$ cat src/rtl/cpu_pkg.sv
// Shared definitions for the 10-bit pipelined CPU: datapath widths, opcode
// field location, reserved encodings and the fetch state machine encoding.
package cpu_pkg;

  localparam int CPU_ADDR_W  = 10;
  localparam int CPU_INSTR_W = 10;

  localparam int OPC_MSB = 9;
  localparam int OPC_LSB = 7;

  localparam logic [OPC_MSB-OPC_LSB:0] CPU_HALT_OPCODE = 3'b111;
  localparam logic [CPU_INSTR_W-1:0]   CPU_NOP_WORD    = 10'b0000000000;

  localparam logic [1:0] ST_RUN    = 2'd0;
  localparam logic [1:0] ST_HALTED = 2'd1;
  localparam logic [1:0] ST_FAULT  = 2'd2;

  function automatic logic [OPC_MSB-OPC_LSB:0] opcode_of(input logic [CPU_INSTR_W-1:0] instr);
    return instr[OPC_MSB:OPC_LSB];
  endfunction

endpackage

$ cat src/rtl/if_id_reg.sv
// IF/ID pipeline register: captures a fetched word and its PC, or holds, or
// collapses to a bubble. Flush beats hold, hold beats load.
module if_id_reg
  import cpu_pkg::*;
#(
  parameter int                 ADDR_W   = CPU_ADDR_W,
  parameter int                 INSTR_W  = CPU_INSTR_W,
  parameter logic [INSTR_W-1:0] NOP_WORD = CPU_NOP_WORD
) (
  input  logic               clock,
  input  logic               reset,
  input  logic               load,
  input  logic               flush,
  input  logic               hold,
  input  logic [INSTR_W-1:0] instruction,
  input  logic [ADDR_W-1:0]  pc,
  output logic [INSTR_W-1:0] if_id_instruction,
  output logic [ADDR_W-1:0]  if_id_pc,
  output logic               if_id_valid
);

  // Anything that is neither held nor loaded turns into a bubble.
  always_ff @(posedge clock) begin
    if (reset || flush) begin
      if_id_instruction <= NOP_WORD;
      if_id_pc          <= '0;
      if_id_valid       <= 1'b0;
    end else if (hold) begin
      if_id_instruction <= if_id_instruction;
      if_id_pc          <= if_id_pc;
      if_id_valid       <= if_id_valid;
    end else if (load) begin
      if_id_instruction <= instruction;
      if_id_pc          <= pc;
      if_id_valid       <= 1'b1;
    end else begin
      if_id_instruction <= NOP_WORD;
      if_id_pc          <= '0;
      if_id_valid       <= 1'b0;
    end
  end

endmodule

$ cat src/rtl/fetch_stage.sv
// Instruction fetch stage: owns the PC and RUN/HALTED/FAULT state, drives the
// instruction memory address and fills the IF/ID register.
module fetch_stage
  import cpu_pkg::*;
#(
  parameter int                        ADDR_W      = CPU_ADDR_W,
  parameter int                        INSTR_W     = CPU_INSTR_W,
  parameter int                        MEM_DEPTH   = 33,
  parameter logic [ADDR_W-1:0]         RESET_PC    = '0,
  parameter logic [OPC_MSB-OPC_LSB:0]  HALT_OPCODE = CPU_HALT_OPCODE,
  parameter logic [INSTR_W-1:0]        NOP_WORD    = CPU_NOP_WORD
) (
  input  logic               clock,
  input  logic               reset,
  output logic [ADDR_W-1:0]  imem_address,
  input  logic [INSTR_W-1:0] imem_instruction,
  input  logic               stall,
  input  logic               redirect_valid,
  input  logic [ADDR_W-1:0]  redirect_target,
  output logic [INSTR_W-1:0] if_id_instruction,
  output logic [ADDR_W-1:0]  if_id_pc,
  output logic               if_id_valid,
  output logic               halted,
  output logic               fetch_fault
);

  // One extra bit so depths up to 2^ADDR_W compare correctly.
  localparam logic [ADDR_W:0] DEPTH_LIMIT = (ADDR_W+1)'(MEM_DEPTH);

  logic [ADDR_W-1:0] pc;
  logic [1:0]        state;
  logic              in_range;
  logic              halt_word;
  logic              fetch_ok;

  assign imem_address = pc;
  assign in_range     = {1'b0, pc} < DEPTH_LIMIT;
  assign halt_word    = opcode_of(imem_instruction) == HALT_OPCODE;
  assign fetch_ok     = (state == ST_RUN) && in_range;
  assign halted       = state == ST_HALTED;
  assign fetch_fault  = state == ST_FAULT;

  // A redirect always wins over stall and restarts fetch, even from HALTED/FAULT.
  always_ff @(posedge clock) begin
    if (reset) begin
      pc    <= RESET_PC;
      state <= ST_RUN;
    end else if (redirect_valid) begin
      pc    <= redirect_target;
      state <= ST_RUN;
    end else if (!stall) begin
      case (state)
        ST_RUN: begin
          if (!in_range) begin
            state <= ST_FAULT;
          end else if (halt_word) begin
            state <= ST_HALTED;
          end else begin
            pc <= pc + ADDR_W'(1);
          end
        end
        ST_HALTED, ST_FAULT: begin
          state <= state;
        end
        default: begin
          state <= ST_FAULT;
        end
      endcase
    end
  end

  if_id_reg #(
    .ADDR_W   (ADDR_W),
    .INSTR_W  (INSTR_W),
    .NOP_WORD (NOP_WORD)
  ) u_if_id (
    .clock             (clock),
    .reset             (reset),
    .load              (fetch_ok),
    .flush             (redirect_valid),
    .hold              (stall),
    .instruction       (imem_instruction),
    .pc                (pc),
    .if_id_instruction (if_id_instruction),
    .if_id_pc          (if_id_pc),
    .if_id_valid       (if_id_valid)
  );

endmodule
$ cat config.mk
export PLATFORM = asap7
export DESIGN_NAME = fetch_stage
export DESIGN_NICKNAME = d
export VERILOG_FILES = /design/src/rtl/cpu_pkg.sv /design/src/rtl/if_id_reg.sv /design/src/rtl/fetch_stage.sv
export SDC_FILE = /design/constraint.sdc
export NUM_CORES = 1
export LEC_CHECK = 0
export BUFFER_PORTS_ARGS = -buffer_cell BUFx2_ASAP7_75t_R
export CAP_MARGIN = 5
export CORE_ASPECT_RATIO = 1.75
export CORE_MARGIN = 0.5
export CORE_UTILIZATION = 34
export CORNER = WC
export CTS_CLUSTER_DIAMETER = 25
export CTS_CLUSTER_SIZE = 25
export DETAILED_ROUTE_END_ITERATION = 7
export HOLD_SLACK_MARGIN = 8.0
export SLEW_MARGIN = 15
export SYNTH_ARGS = -nofsm -noshare
export SYNTH_HDL_FRONTEND = slang
export SYNTH_SLANG_ARGS = --single-unit
$ cat constraint.sdc
# times in ps, capacitances in fF
create_clock -name clock -period 375 [get_ports clock]
set_clock_uncertainty 15 [all_clocks]
set_input_delay 37.5 -clock clock [delete_from_list [all_inputs] [get_ports clock]]
set_output_delay 37.5 -clock clock [all_outputs]
set_load 10 [all_outputs]
$ cat asap7_excerpts/config.mk
# Excerpt of asap7/config.mk
# A value set with ?= is a default, which the design's own settings replace.
export DONT_USE_CELLS          = *x1p*_ASAP7* *xp*_ASAP7*
export DONT_USE_CELLS          += SDF* ICG*
export PLACE_DENSITY ?= 0.60
export MIN_ROUTING_LAYER       ?= M2
export MIN_CLK_ROUTING_LAYER   ?= M4
export MAX_ROUTING_LAYER       ?= M7
$ cat asap7_excerpts/tech.lef
# Excerpt of asap7/lef/asap7_tech_1x_201209.lef
LAYER M2
  TYPE ROUTING ;
  DIRECTION HORIZONTAL ;
  WIDTH 0.018 ;
  PITCH 0.045 0.036 ;
END M2
LAYER M3
  TYPE ROUTING ;
  DIRECTION VERTICAL ;
  PITCH 0.036 ;
  WIDTH 0.018 ;
END M3
LAYER M4
  TYPE ROUTING ;
  DIRECTION HORIZONTAL ;
  PITCH 0.048 ;
  WIDTH 0.024 ;
END M4
LAYER M5
  TYPE ROUTING ;
  DIRECTION VERTICAL ;
  PITCH 0.048 ;
  WIDTH 0.024 ;
END M5
LAYER M6
  TYPE ROUTING ;
  DIRECTION HORIZONTAL ;
  PITCH 0.064 ;
  WIDTH 0.032 ;
END M6
LAYER M7
  TYPE ROUTING ;
  DIRECTION VERTICAL ;
  PITCH 0.064 ;
  WIDTH 0.032 ;
  TYPE ROUTING ;
  DIRECTION VERTICAL ;
END M7
# Excerpt of asap7/lef/asap7sc7p5t_28_R_1x_220121a.lef
SITE asap7sc7p5t
  CLASS CORE ;
  SIZE 0.054 BY 0.270 ;
END asap7sc7p5t
$ cat asap7_excerpts/setRC.tcl
# Excerpt of asap7/setRC.tcl
# kohm/um and fF/um, for estimates until the routed wires are extracted.
set_layer_rc -layer M2 -resistance 4.62311E-02 -capacitance 1.84542E-01
set_layer_rc -layer M3 -resistance 3.63251E-02 -capacitance 1.53955E-01
set_layer_rc -layer M4 -resistance 2.03083E-02 -capacitance 1.89434E-01
set_layer_rc -layer M5 -resistance 1.93005E-02 -capacitance 1.71593E-01
set_layer_rc -layer M6 -resistance 1.18619E-02 -capacitance 1.76146E-01
set_layer_rc -layer M7 -resistance 1.25311E-02 -capacitance 1.47030E-01
set_wire_rc -signal -resistance 3.23151E-02 -capacitance 1.73323E-01
set_wire_rc -clock -resistance 5.13971E-02 -capacitance 1.44549E-01
$ cat asap7_excerpts/cells.lib
/* Parts of the Liberty data used for synthesis and timing (excerpt, values as in the source).
   Cells: for some kinds of gate, the type with the most total area after synthesis of run 1. Some
   cells of the worst setup path after layout of run 1 are included. Some of that path's arcs have
   their delay table, with only the index points near the path's slews and loads. Of an arc's
   conditions, only those that set its delay on the path are kept. All files have the units and
   conditions of the first. Other cells, attributes and tables are omitted. */
/* asap7/lib/NLDM/asap7sc7p5t_AO_RVT_SS_nldm_211120.lib.gz */
library (asap7sc7p5t_AO_RVT_SS_nldm_211120) {
  delay_model : table_lookup;
  capacitive_load_unit (1,ff);
  leakage_power_unit : "1pW";
  time_unit : "1ps";
  voltage_unit : "1V";
  input_threshold_pct_fall : 50;
  input_threshold_pct_rise : 50;
  nom_temperature : 100;
  nom_voltage : 0.63;
  output_threshold_pct_fall : 50;
  output_threshold_pct_rise : 50;
  slew_lower_threshold_pct_fall : 10;
  slew_lower_threshold_pct_rise : 10;
  slew_upper_threshold_pct_fall : 90;
  slew_upper_threshold_pct_rise : 90;
  operating_conditions (PVT_0P63V_100C) {
    process : 1;
    temperature : 100;
    voltage : 0.63;
  }
  lu_table_template (delay_template_7x7_x1) {
    variable_1 : input_net_transition;
    variable_2 : total_output_net_capacitance;
  }
  cell (AO221x1_ASAP7_75t_R) {
    area : 0.1458;
    pin (Y) {
      direction : output;
      function : "(A1 * A2) + (B1 * B2) + (C)";
      timing () {
        related_pin : "B1";
        timing_sense : positive_unate;
        timing_type : combinational;
        when : "(A1 * !A2 * B2 * !C)";
        cell_fall (delay_template_7x7_x1) {
          index_1 ("10, 20, 40");
          index_2 ("0.72, 1.44");
          values ( \
            "42.4893, 47.9806", \
            "44.7449, 50.2475", \
            "50.1474, 55.6475" \
          );
        }
      }
    }
    pin (A1) {
      direction : input;
      capacitance : 0.437155;
      rise_capacitance : 0.434319;
      fall_capacitance : 0.437155;
    }
    pin (A2) {
      direction : input;
      capacitance : 0.404668;
      rise_capacitance : 0.403759;
      fall_capacitance : 0.404668;
    }
    pin (B1) {
      direction : input;
      capacitance : 0.483656;
      rise_capacitance : 0.483545;
      fall_capacitance : 0.483656;
    }
    pin (B2) {
      direction : input;
      capacitance : 0.451061;
      rise_capacitance : 0.451061;
      fall_capacitance : 0.44697;
    }
    pin (C) {
      direction : input;
      capacitance : 0.447895;
      rise_capacitance : 0.443705;
      fall_capacitance : 0.447895;
    }
  }
  cell (AO22x2_ASAP7_75t_R) {
    area : 0.1458;
    leakage_power () {
      value : 2634.74;
    }
    pin (Y) {
      direction : output;
      function : "(A1 * A2) + (B1 * B2)";
    }
    pin (A1) {
      direction : input;
      capacitance : 0.470834;
      rise_capacitance : 0.470834;
      fall_capacitance : 0.46931;
    }
    pin (A2) {
      direction : input;
      capacitance : 0.516788;
      rise_capacitance : 0.513191;
      fall_capacitance : 0.516788;
    }
    pin (B1) {
      direction : input;
      capacitance : 0.504317;
      rise_capacitance : 0.504317;
      fall_capacitance : 0.497997;
    }
    pin (B2) {
      direction : input;
      capacitance : 0.543511;
      rise_capacitance : 0.543511;
      fall_capacitance : 0.543232;
    }
  }
}
/* asap7/lib/NLDM/asap7sc7p5t_INVBUF_RVT_SS_nldm_220122.lib.gz */
library (asap7sc7p5t_INVBUF_RVT_SS_nldm_211120) {
  cell (INVx1_ASAP7_75t_R) {
    area : 0.04374;
    leakage_power () {
      value : 707.158;
    }
    pin (Y) {
      direction : output;
      function : "!A";
    }
    pin (A) {
      direction : input;
      capacitance : 0.578766;
      rise_capacitance : 0.578766;
      fall_capacitance : 0.578112;
    }
  }
}
/* asap7/lib/NLDM/asap7sc7p5t_SEQ_RVT_SS_nldm_220123.lib */
library (asap7sc7p5t_SEQ_RVT_SS_nldm_220123) {
  lu_table_template (delay_template_7x7) {
    variable_1 : input_net_transition;
    variable_2 : total_output_net_capacitance;
  }
  cell (DFFHQNx1_ASAP7_75t_R) {
    area : 0.2916;
    leakage_power () {
      value : 3148.24;
    }
    pin (QN) {
      direction : output;
      function : "IQN";
      timing () {
        related_pin : "CLK";
        timing_sense : non_unate;
        timing_type : rising_edge;
        cell_fall (delay_template_7x7) {
          index_1 ("20, 40, 80");
          index_2 ("0.72, 1.44, 2.88");
          values ( \
            "74.375, 82.6789, 95.7604", \
            "81.2066, 89.5065, 102.591", \
            "91.8459, 100.137, 113.216" \
          );
        }
      }
    }
    pin (CLK) {
      direction : input;
      capacitance : 0.446638;
      rise_capacitance : 0.446567;
      fall_capacitance : 0.446638;
    }
    pin (D) {
      direction : input;
      capacitance : 0.524726;
      rise_capacitance : 0.524726;
      fall_capacitance : 0.518657;
    }
    ff (IQN,IQNN) {
      clocked_on : "CLK";
      next_state : "!D";
    }
  }
}
/* asap7/lib/NLDM/asap7sc7p5t_SIMPLE_RVT_SS_nldm_211120.lib.gz */
library (asap7sc7p5t_SIMPLE_RVT_SS_nldm_211120) {
  lu_table_template (delay_template_7x7_x1) {
    variable_1 : input_net_transition;
    variable_2 : total_output_net_capacitance;
  }
  cell (AND2x2_ASAP7_75t_R) {
    area : 0.08748;
    leakage_power () {
      value : 2258.46;
    }
    pin (Y) {
      direction : output;
      function : "(A * B)";
    }
    pin (A) {
      direction : input;
      capacitance : 0.447496;
      rise_capacitance : 0.447496;
      fall_capacitance : 0.437154;
    }
    pin (B) {
      direction : input;
      capacitance : 0.490388;
      rise_capacitance : 0.489888;
      fall_capacitance : 0.490388;
    }
  }
  cell (NAND2x1_ASAP7_75t_R) {
    area : 0.08748;
    pin (Y) {
      direction : output;
      function : "(!A) + (!B)";
      timing () {
        related_pin : "A";
        timing_sense : negative_unate;
        timing_type : combinational;
        cell_rise (delay_template_7x7_x1) {
          index_1 ("10, 20, 40");
          index_2 ("0.72, 1.44");
          values ( \
            "16.7544, 21.5823", \
            "20.3222, 25.1208", \
            "27.0473, 32.5429" \
          );
        }
      }
    }
    pin (A) {
      direction : input;
      capacitance : 0.924899;
      rise_capacitance : 0.924899;
      fall_capacitance : 0.89242;
    }
    pin (B) {
      direction : input;
      capacitance : 0.924444;
      rise_capacitance : 0.924352;
      fall_capacitance : 0.924444;
    }
  }
  cell (OR2x2_ASAP7_75t_R) {
    area : 0.08748;
    pin (Y) {
      direction : output;
      function : "(A) + (B)";
      timing () {
        related_pin : "A";
        timing_sense : positive_unate;
        timing_type : combinational;
        cell_fall (delay_template_7x7_x1) {
          index_1 ("40, 80, 160");
          index_2 ("1.44, 2.88");
          values ( \
            "44.2834, 49.4875", \
            "52.104, 57.5934", \
            "62.4248, 68.1651" \
          );
        }
      }
    }
    pin (A) {
      direction : input;
      capacitance : 0.473034;
      rise_capacitance : 0.464643;
      fall_capacitance : 0.473034;
    }
    pin (B) {
      direction : input;
      capacitance : 0.486821;
      rise_capacitance : 0.486821;
      fall_capacitance : 0.485815;
    }
  }
}
* The excerpt's cells in the synthesized netlist of run 1
** Instances and area
- DFFHQNx1 :: count 29, total area 8.456 sq um
- AND2x2 :: count 16, total area 1.400 sq um
- INVx1 :: count 32, total area 1.400 sq um
- AO22x2 :: count 9, total area 1.312 sq um
- NAND2x1 :: count 5, total area 0.437 sq um
- AO221x1 :: count 2, total area 0.292 sq um
- OR2x2 :: count 1, total area 0.087 sq um
- other types (27) :: count 77, total area 8.792 sq um
- total :: count 171, total area 22.176 sq um

* Cell delays on the worst setup path of the routed design of run 1
With extracted wires. A load is pins plus wire; the timer also models wire resistance, so a delay can differ from the table's value at that load.
** Start of the path
- Path type :: reg2reg
- Clock arrival at the launching flip-flop :: 71.7 ps
** Arcs
- DFFHQNx1 :: pins CLK -> QN, edges rise -> fall, wire delay to the input 0.0 ps, input transition 41.0 ps, load capacitance 2.52 fF, cell delay 99.4 ps
- OR2x2 :: pins A -> Y, edges fall -> fall, wire delay to the input 0.3 ps, input transition 52.0 ps, load capacitance 1.36 fF, cell delay 46.3 ps
- OR3x1 :: pins C -> Y, edges fall -> fall, wire delay to the input 0.1 ps, input transition 17.6 ps, load capacitance 2.45 fF, cell delay 57.5 ps
- OR4x1 :: pins D -> Y, edges fall -> fall, wire delay to the input 0.2 ps, input transition 37.0 ps, load capacitance 0.69 fF, cell delay 62.1 ps
- AO221x1 :: pins B1 -> Y, edges fall -> fall, wire delay to the input 0.1 ps, input transition 21.6 ps, load capacitance 0.91 fF, cell delay 46.6 ps
- NAND2x1 :: pins A -> Y, edges fall -> rise, wire delay to the input 0.0 ps, input transition 20.8 ps, load capacitance 0.58 fF, cell delay 19.6 ps
** End of the path
- Arrival time :: 404.0 ps
- Required time :: 412.7 ps
- Path slack :: 8.6 ps

==> metrics.md, run 1 <==
| Metric | Value |
|---|---|
| Kind of end point of the critical path | `flop` |
| CP top delay family | `simple AND/OR/NAND/NOR gates` |
| Chip Width | `7.104 µm` |
| Slowest-stage cell, CP | `DFFHQNx1` |
| WP buf/inv | `0` |
| Clock-pin slew on the worst setup and hold paths | `43 ps` |
| Port Buffers | `52` |
| Most frequent cells in the layout | `BUFx2, INVx1, DFFHQNx1, AND2x2` |
| First-pass detailed-route iteration total | `4` |
| Final hold vios | `0` |
| Final Critical Period | `366.4 ps` |
| Post-CTS Setup Inserts | `0` |
| Post-DP HPWL | `325.9 µm` |
| Clock Path Buffers | `2` |
| Synthesized area | `22.18 µm²` |
| Syn Inst Count | `171` |
| Ports | `57` |
| Starting density of the core | `0.3482` |
| DR iter-0 viols | `27` |
| # clock sinks | `29` |
| Util after Layout | `0.4858` |
| Startpoint types | `flop` |
| Setup violators final | `0` |
| Final Cycle Share | `0.9769` |
| Largest net degree at the start of global routing | `20` |
| Area contributors post-synth | `DFFHQNx1, AND2x2, INVx1` |
| # nets final | `284` |
| Leading area contributor after synthesis | `DFFHQNx1` |
| Routability Congestion | `0.4917` |
| Global route hottest layer | `M3` |
| First-pass GRT wire length | `693 µm` |
| Grt M4 use | `0.02258` |
| Ant. Diodes | `0` |
| CTS H-Tree Depth | `2` |
| Hold slack | `18.76 ps` |
| Rel. slew slack | `0.6141` |
| Hold WC Path Type | `input port to flop` |
| Commonest non-fill, non-tap cell in the layout | `BUFx2` |
| GRT overflow | `0` |
| WS Path Type | `flop to flop` |
| Via/cell ratio | `4.944` |
| Max-cap viol count | `0` |
| M3 usage | `0.1487` |
| Fin. max-slew vios | `0` |
| Critical-path maximum fanout | `4` |
| Vias in the first global route | `1664` |
| CP peak stage delay | `99 ps` |
| CTS root buf | `BUFx2` |
| Placement row count | `39` |
| Unrepaired setup endpoints after global routing | `false` |
| Seq cells post-synth | `29` |
| Slew of the pin with the lowest slew margin | `123.5 ps` |
| Peak VDD IR | `0.001588 V` |
| Routed via count | `1676` |
| PD cells | `5648 mW/mm²` |
| Seq/Total Area, Yosys | `0.3813` |
| TritonCTS clock tree | `built` |
| Core area | `63.69 µm²` |
| CP Data Required Time | `413 ps` |
| Routed WL | `413 µm` |
| Die Ht | `11.68 µm` |
| Warnings from Yosys | `1` |
| Total GRT Usage | `0.06726` |
| Antenna-violating nets left | `0` |
| Pleak | `397.9 nW` |
| Critical path cell sequence | `OR2x2 -> OR3x1 -> OR4x1 -> AO221x1 -> NAND2x1` |
| Synth-to-Final Area Change | `39.51%` |
| Later-pin clock latency in the skew report | `73 ps` |
| Cts bufs inserted | `5` |
| Share of layout cells above drive strength 1 | `0.5939` |
| Synth top area share | `0.3813` |
| Synth unique cells | `34` |
| Outcome | `finished, final reports clean` |
| Grt M2 use | `0.1230` |
| WL/cell | `1.218 µm` |
| Arrival @ worst endpoint | `404 ps` |
| Die ar. | `82.99 µm²` |
| Max Freq | `2.730 GHz` |
| Syn_area_per_cell | `0.1297 µm²` |
| # DRC | `0` |
routing by layer:
layer / vias to the layer above / routed length (µm)
M5: 0 / 20
M6: 0 / 0
M4: 37 / 25
M1: 731 / -
M7: - / 0
M2: 829 / 145
M3: 79 / 222
cell type report:
| type | count | area [µm²] |
|---|---|---|
| well taps | 78 | 2.274 |
| clock buffers | 8 | 0.8019 |
| inverters | 33 | 1.487 |
| repair buffers | 93 | 6.809 |
| multi-input cells | 94 | 10.94 |
| tie cells | 4 | 0.1750 |
| fillers | 382 | 32.75 |
| flip-flops and latches | 29 | 8.456 |
cells by family (layout without fill, tap and decap cells):
| logic type | count (synthesis) | in the layout | synth area share |
|---|---|---|---|
| simple gates | 58 | 58 | 0.2880 |
| buf+inv | 47 | 134 | 0.1236 |
| compound gates | 35 | 35 | 0.1979 |
| flops | 29 | 29 | 0.3813 |
| other cells | 1 | 4 | 0.001972 |
| xor+xnor | 1 | 1 | 0.007232 |
per-stage QoR:
| step | cells | setup TNS (ps) | worst slack (ps) | area [µm²] | power, mW |
|---|---|---|---|---|---|
| final | 339 | 0 | 8.649 | 30.94 | 0.1747 |
| after global routing | 339 | 0 | 0.1152 | 30.94 | 0.1804 |
| after CTS | 338 | 0 | 9.402 | 30.85 | 0.1760 |
| after detailed placement | 308 | 0 | 14.57 | 28.43 | 0.1238 |
| after global placement | 308 | 0 | 19.02 | 28.43 | 0.1238 |
| after floorplan | 174 | -113.2 | -11.31 | 22.34 | 0.1148 |
power breakdown:
part           total [mW]  switching (mW)  internal, mW
registers          0.0766         0.00158        0.0750
clock network      0.0511          0.0242        0.0268
logic              0.0471          0.0272        0.0196
final timing paths:
kind | to | slack, ps | from | cells after the start
worst max-delay path | imem_address[5]$_SDFFE_PP0P_ | 9 | imem_address[0]$_SDFFE_PP0P_ | 5
worst min-delay path | imem_address[6]$_SDFFE_PP0P_ | 19 | redirect_target[6] | 3
worst min register to register | u_if_id.if_id_valid$_SDFFE_PP0N_ | 106 | u_if_id.if_id_valid$_SDFFE_PP0N_ | 3
worst max register to register | imem_address[5]$_SDFFE_PP0P_ | 9 | imem_address[0]$_SDFFE_PP0P_ | 5
what timing repair did:
item | 4_1_cts | 5_1_grt
endpoints found under the setup margin | 1 | 1
hold buffers | 22 | 1
gates resized for setup | 1 | 1
pin swaps | 0 | 0
endpoints found under the hold margin | 19 | 1
tightest hold or removal path: cells and delay by family:
kind	cells	cell delay [ps]
buffers and inverters	2	48
AO/OA/AOI/OAI	1	46
state kept, by name (all words and copies together) (netlist names):
register / flops
u_if_id.if_id_valid: 1
state: 2
imem_address: 10
u_if_id.if_id_instruction: 10
u_if_id.if_id_pc: 6
synthesized netlist by cell type (all sizes together):
library cell	count
OR2	1
XNOR2	1
INV	33
AO221	2
AND3	6
AND2	25
OAI21	3
NOR2	5
BUF	14
OA211	5
NAND3	2
NAND2	5
DFFHQN	29
OR4	3
AND5	1
OR3	5
AO22	16
OR5	1
OA21	4
AOI211	1
TIELO	1
AO21	4
AND4	4
(Power assumes the default switching activity.)
==> run 2: changes to the inputs <==
--- a/config.mk
+++ b/config.mk
@@ -18,4 +18,6 @@
 export SLEW_MARGIN = 15
 export SYNTH_ARGS = -nofsm -noshare
 export SYNTH_HDL_FRONTEND = slang
+export SYNTH_HIERARCHICAL = 1
+export SYNTH_MINIMUM_KEEP_SIZE = 0
 export SYNTH_SLANG_ARGS = --single-unit
==> metrics.md, run 2 <==
| Metric | Value |
|---|---|
| Outcome | `finished, final reports clean` |
| Syn_area_per_cell | `0.1188 µm²` |
| Share of layout cells above drive strength 1 | `0.5366` |
| Clock-pin slew on the worst setup and hold paths | `31 ps` |
| Top cells by count, synth | `INVx1, DFFHQNx1, AND3x1` |
| Util after Layout | `0.4506` |
| Setup TNS | `0 ps` |
| Fin. max-slew vios | `0` |
| Final hold vios | `0` |
| Ports | `57` |
| Syn Nets | `236` |
| Later-pin clock latency in the skew report | `78 ps` |
| Simple-gate share of the synthesized area | `0.2907` |
| Setup violators final | `0` |
| Rel. slew slack | `0.6384` |
| Arrival @ worst endpoint | `309 ps` |
| Synth-to-Final Area Change | `30.40%` |
| Placement row count | `42` |
| Core area | `72.87 µm²` |
| DR iter-0 viols | `14` |
| Commonest non-fill, non-tap cell in the layout | `BUFx2` |
| Total power | `187.8 µW` |
| Starting density of the core | `0.3455` |
| Final Cycle Share | `0.9634` |
| Antenna-violating nets left | `0` |
| Hold WC Path Type | `input port to flop` |
| Area fraction in compound gates after synthesis | `0.1859` |
| XOR/XNOR Fraction of Synth Area | `0` |
| Largest family of logic cells by synthesized area | `simple AND/OR/NAND/NOR gates` |
| Area contributors post-synth | `DFFHQNx1, AND3x1, AND2x2` |
| Synthesized area | `25.18 µm²` |
| Startpoint types | `flop` |
| PD cells | `5719 mW/mm²` |
| # DRC | `0` |
| Leading area contributor after synthesis | `DFFHQNx1` |
| Post-DP HPWL | `388.4 µm` |
| Unrepaired setup endpoints after global routing | `false` |
| WL/cell | `1.394 µm` |
| Largest net degree at the start of global routing | `23` |
| Fraction of the mapped netlist area in adder cells | `0` |
| CTS root buf | `BUFx4` |
| First-pass detailed-route iteration total | `2` |
| Ys async rst share | `0` |
| Synth Flop Type | `DFFHQNx1` |
| Post-CTS Setup Inserts | `0` |
| Most frequent cells in the layout | `BUFx2, INVx1, DFFHQNx1, AND3x1, AND2x2` |
| Chip Width | `7.505 µm` |
| Clock Path Buffers | `2` |
| Pleak | `437.9 nW` |
| Via/cell ratio | `5.224` |
| Seq/Total Area, Yosys | `0.3822` |
| CP peak stage delay | `86 ps` |
| CP Data Required Time | `323 ps` |
| Slew of the pin with the lowest slew margin | `115.7 ps` |
| # clock sinks | `33` |
| Total GRT Usage | `0.07337` |
| Most numerous cell in the Yosys netlist | `INVx1` |
| TritonCTS clock tree | `built` |
| Critical-path maximum fanout | `5` |
| First-pass GRT wire length | `845 µm` |
| GRT overflow | `0` |
| Kind of end point of the critical path | `output port` |
| Vias in the first global route | `1917` |
| Die Ht | `12.38 µm` |
| Slowest-stage cell, CP | `DFFHQNx1` |
| Die ar. | `92.94 µm²` |
| Cts bufs inserted | `5` |
| Ant. Diodes | `0` |
| Routed WL | `517 µm` |
| Max Freq | `2.768 GHz` |
| Hold slack | `16.39 ps` |
| Warnings from Yosys | `33` |
| Seq cells post-synth | `33` |
| Syn Inst Count | `212` |
| CTS H-Tree Depth | `2` |
| Critical path cell sequence | `BUFx2 -> INVx1 -> BUFx4f` |
| Synth unique cells | `25` |
| Port Buffers | `56` |
| Final Critical Period | `361.3 ps` |
| Routed via count | `1938` |
| WS Path Type | `flop to output port` |
| Synth top area share | `0.3822` |
| Max-cap viol count | `0` |
| Routability Congestion | `0.4936` |
| # nets final | `310` |
| Peak VDD IR | `0.001497 V` |
[run 2: cell count changes in the layout (fill, tap and decap cells not counted), sizes merged, moves of 3 or more]
cell	previous run	this run
AO21	4	9
INV	33	38
NOR2	5	9
TIELO	4	0
NAND2	5	2
AND3	6	28
AOI21	0	3
AO22	16	0
DFFHQN	29	33
OA21	4	21
BUF	101	93
OAI21	3	0
[run 2: metal layers]
layer	vias up	wire length, µm	part of all wire	global-route usage
M7	-	0	0	0
M6	0	0	0	0
M5	0	26	0.050	0.03733
M4	41	27	0.052	0.02178
M3	87	285	0.55	0.1680
M2	977	178	0.34	0.1277
M1	833	-	-	-
[run 2: logic make-up after synthesis]
logic type             count (synthesis)
buffers and inverters                 56
flip-flops                            33
AO/OA/AOI/OAI                         43
AND/OR/NAND/NOR                       80
[run 2: power breakdown]
part | switching (mW) | internal (mW) | leakage [nW]
logic | 0.0301 | 0.0191 | 341
clock network | 0.0262 | 0.0248 | 11.1
registers | 0.00128 | 0.0858 | 86.2
total | 0.0576 | 0.130 | 438
[run 2: worst paths after layout]
path                                startpoint                               end  slack, ps  cells after the start
hold reg to reg   imem_address[9]$_SDFFE_PP0P_      imem_address[9]$_SDFFE_PP0P_         94                      2
setup reg to reg  imem_address[3]$_SDFFE_PP0P_  u_if_id/if_id_pc[7]$_SDFFE_PP0N_         28                      5
hold / removal              redirect_target[2]      imem_address[2]$_SDFFE_PP0P_         16                      3
setup / recovery  imem_address[0]$_SDFFE_PP0P_                   imem_address[0]         14                      3
[run 2: area by class of cell]
type	instances	area, µm²
fill	400	40.04
sequential	33	9.623
clock buffer	8	0.7290
tap	84	2.449
inverter	38	1.706
timing repair buffer	85	6.328
multi-input combinational	123	12.00
[run 2: stage by stage]
stage / instances / cell area [µm²] / setup WS [ps]
global placement: 348 / 30.97 / 28.23
detailed placement: 348 / 30.97 / 24.97
CTS: 371 / 32.81 / 10.50
global route: 371 / 32.83 / 2.977
finish: 371 / 32.83 / 13.72
floorplan: 212 / 25.57 / -22.12
[run 2: worst max-delay path: cells and delay by family (launching register included)]
kind	cells	cell delay [ps]
buf+inv	3	144
flops	1	86
[run 2: what timing repair did]
action	4_1_cts	5_1_grt
gates cloned	0	0
hold buffers	15	0
endpoints found under the setup margin	1	1
hold endpoints to repair	14	0
resized for setup	1	1
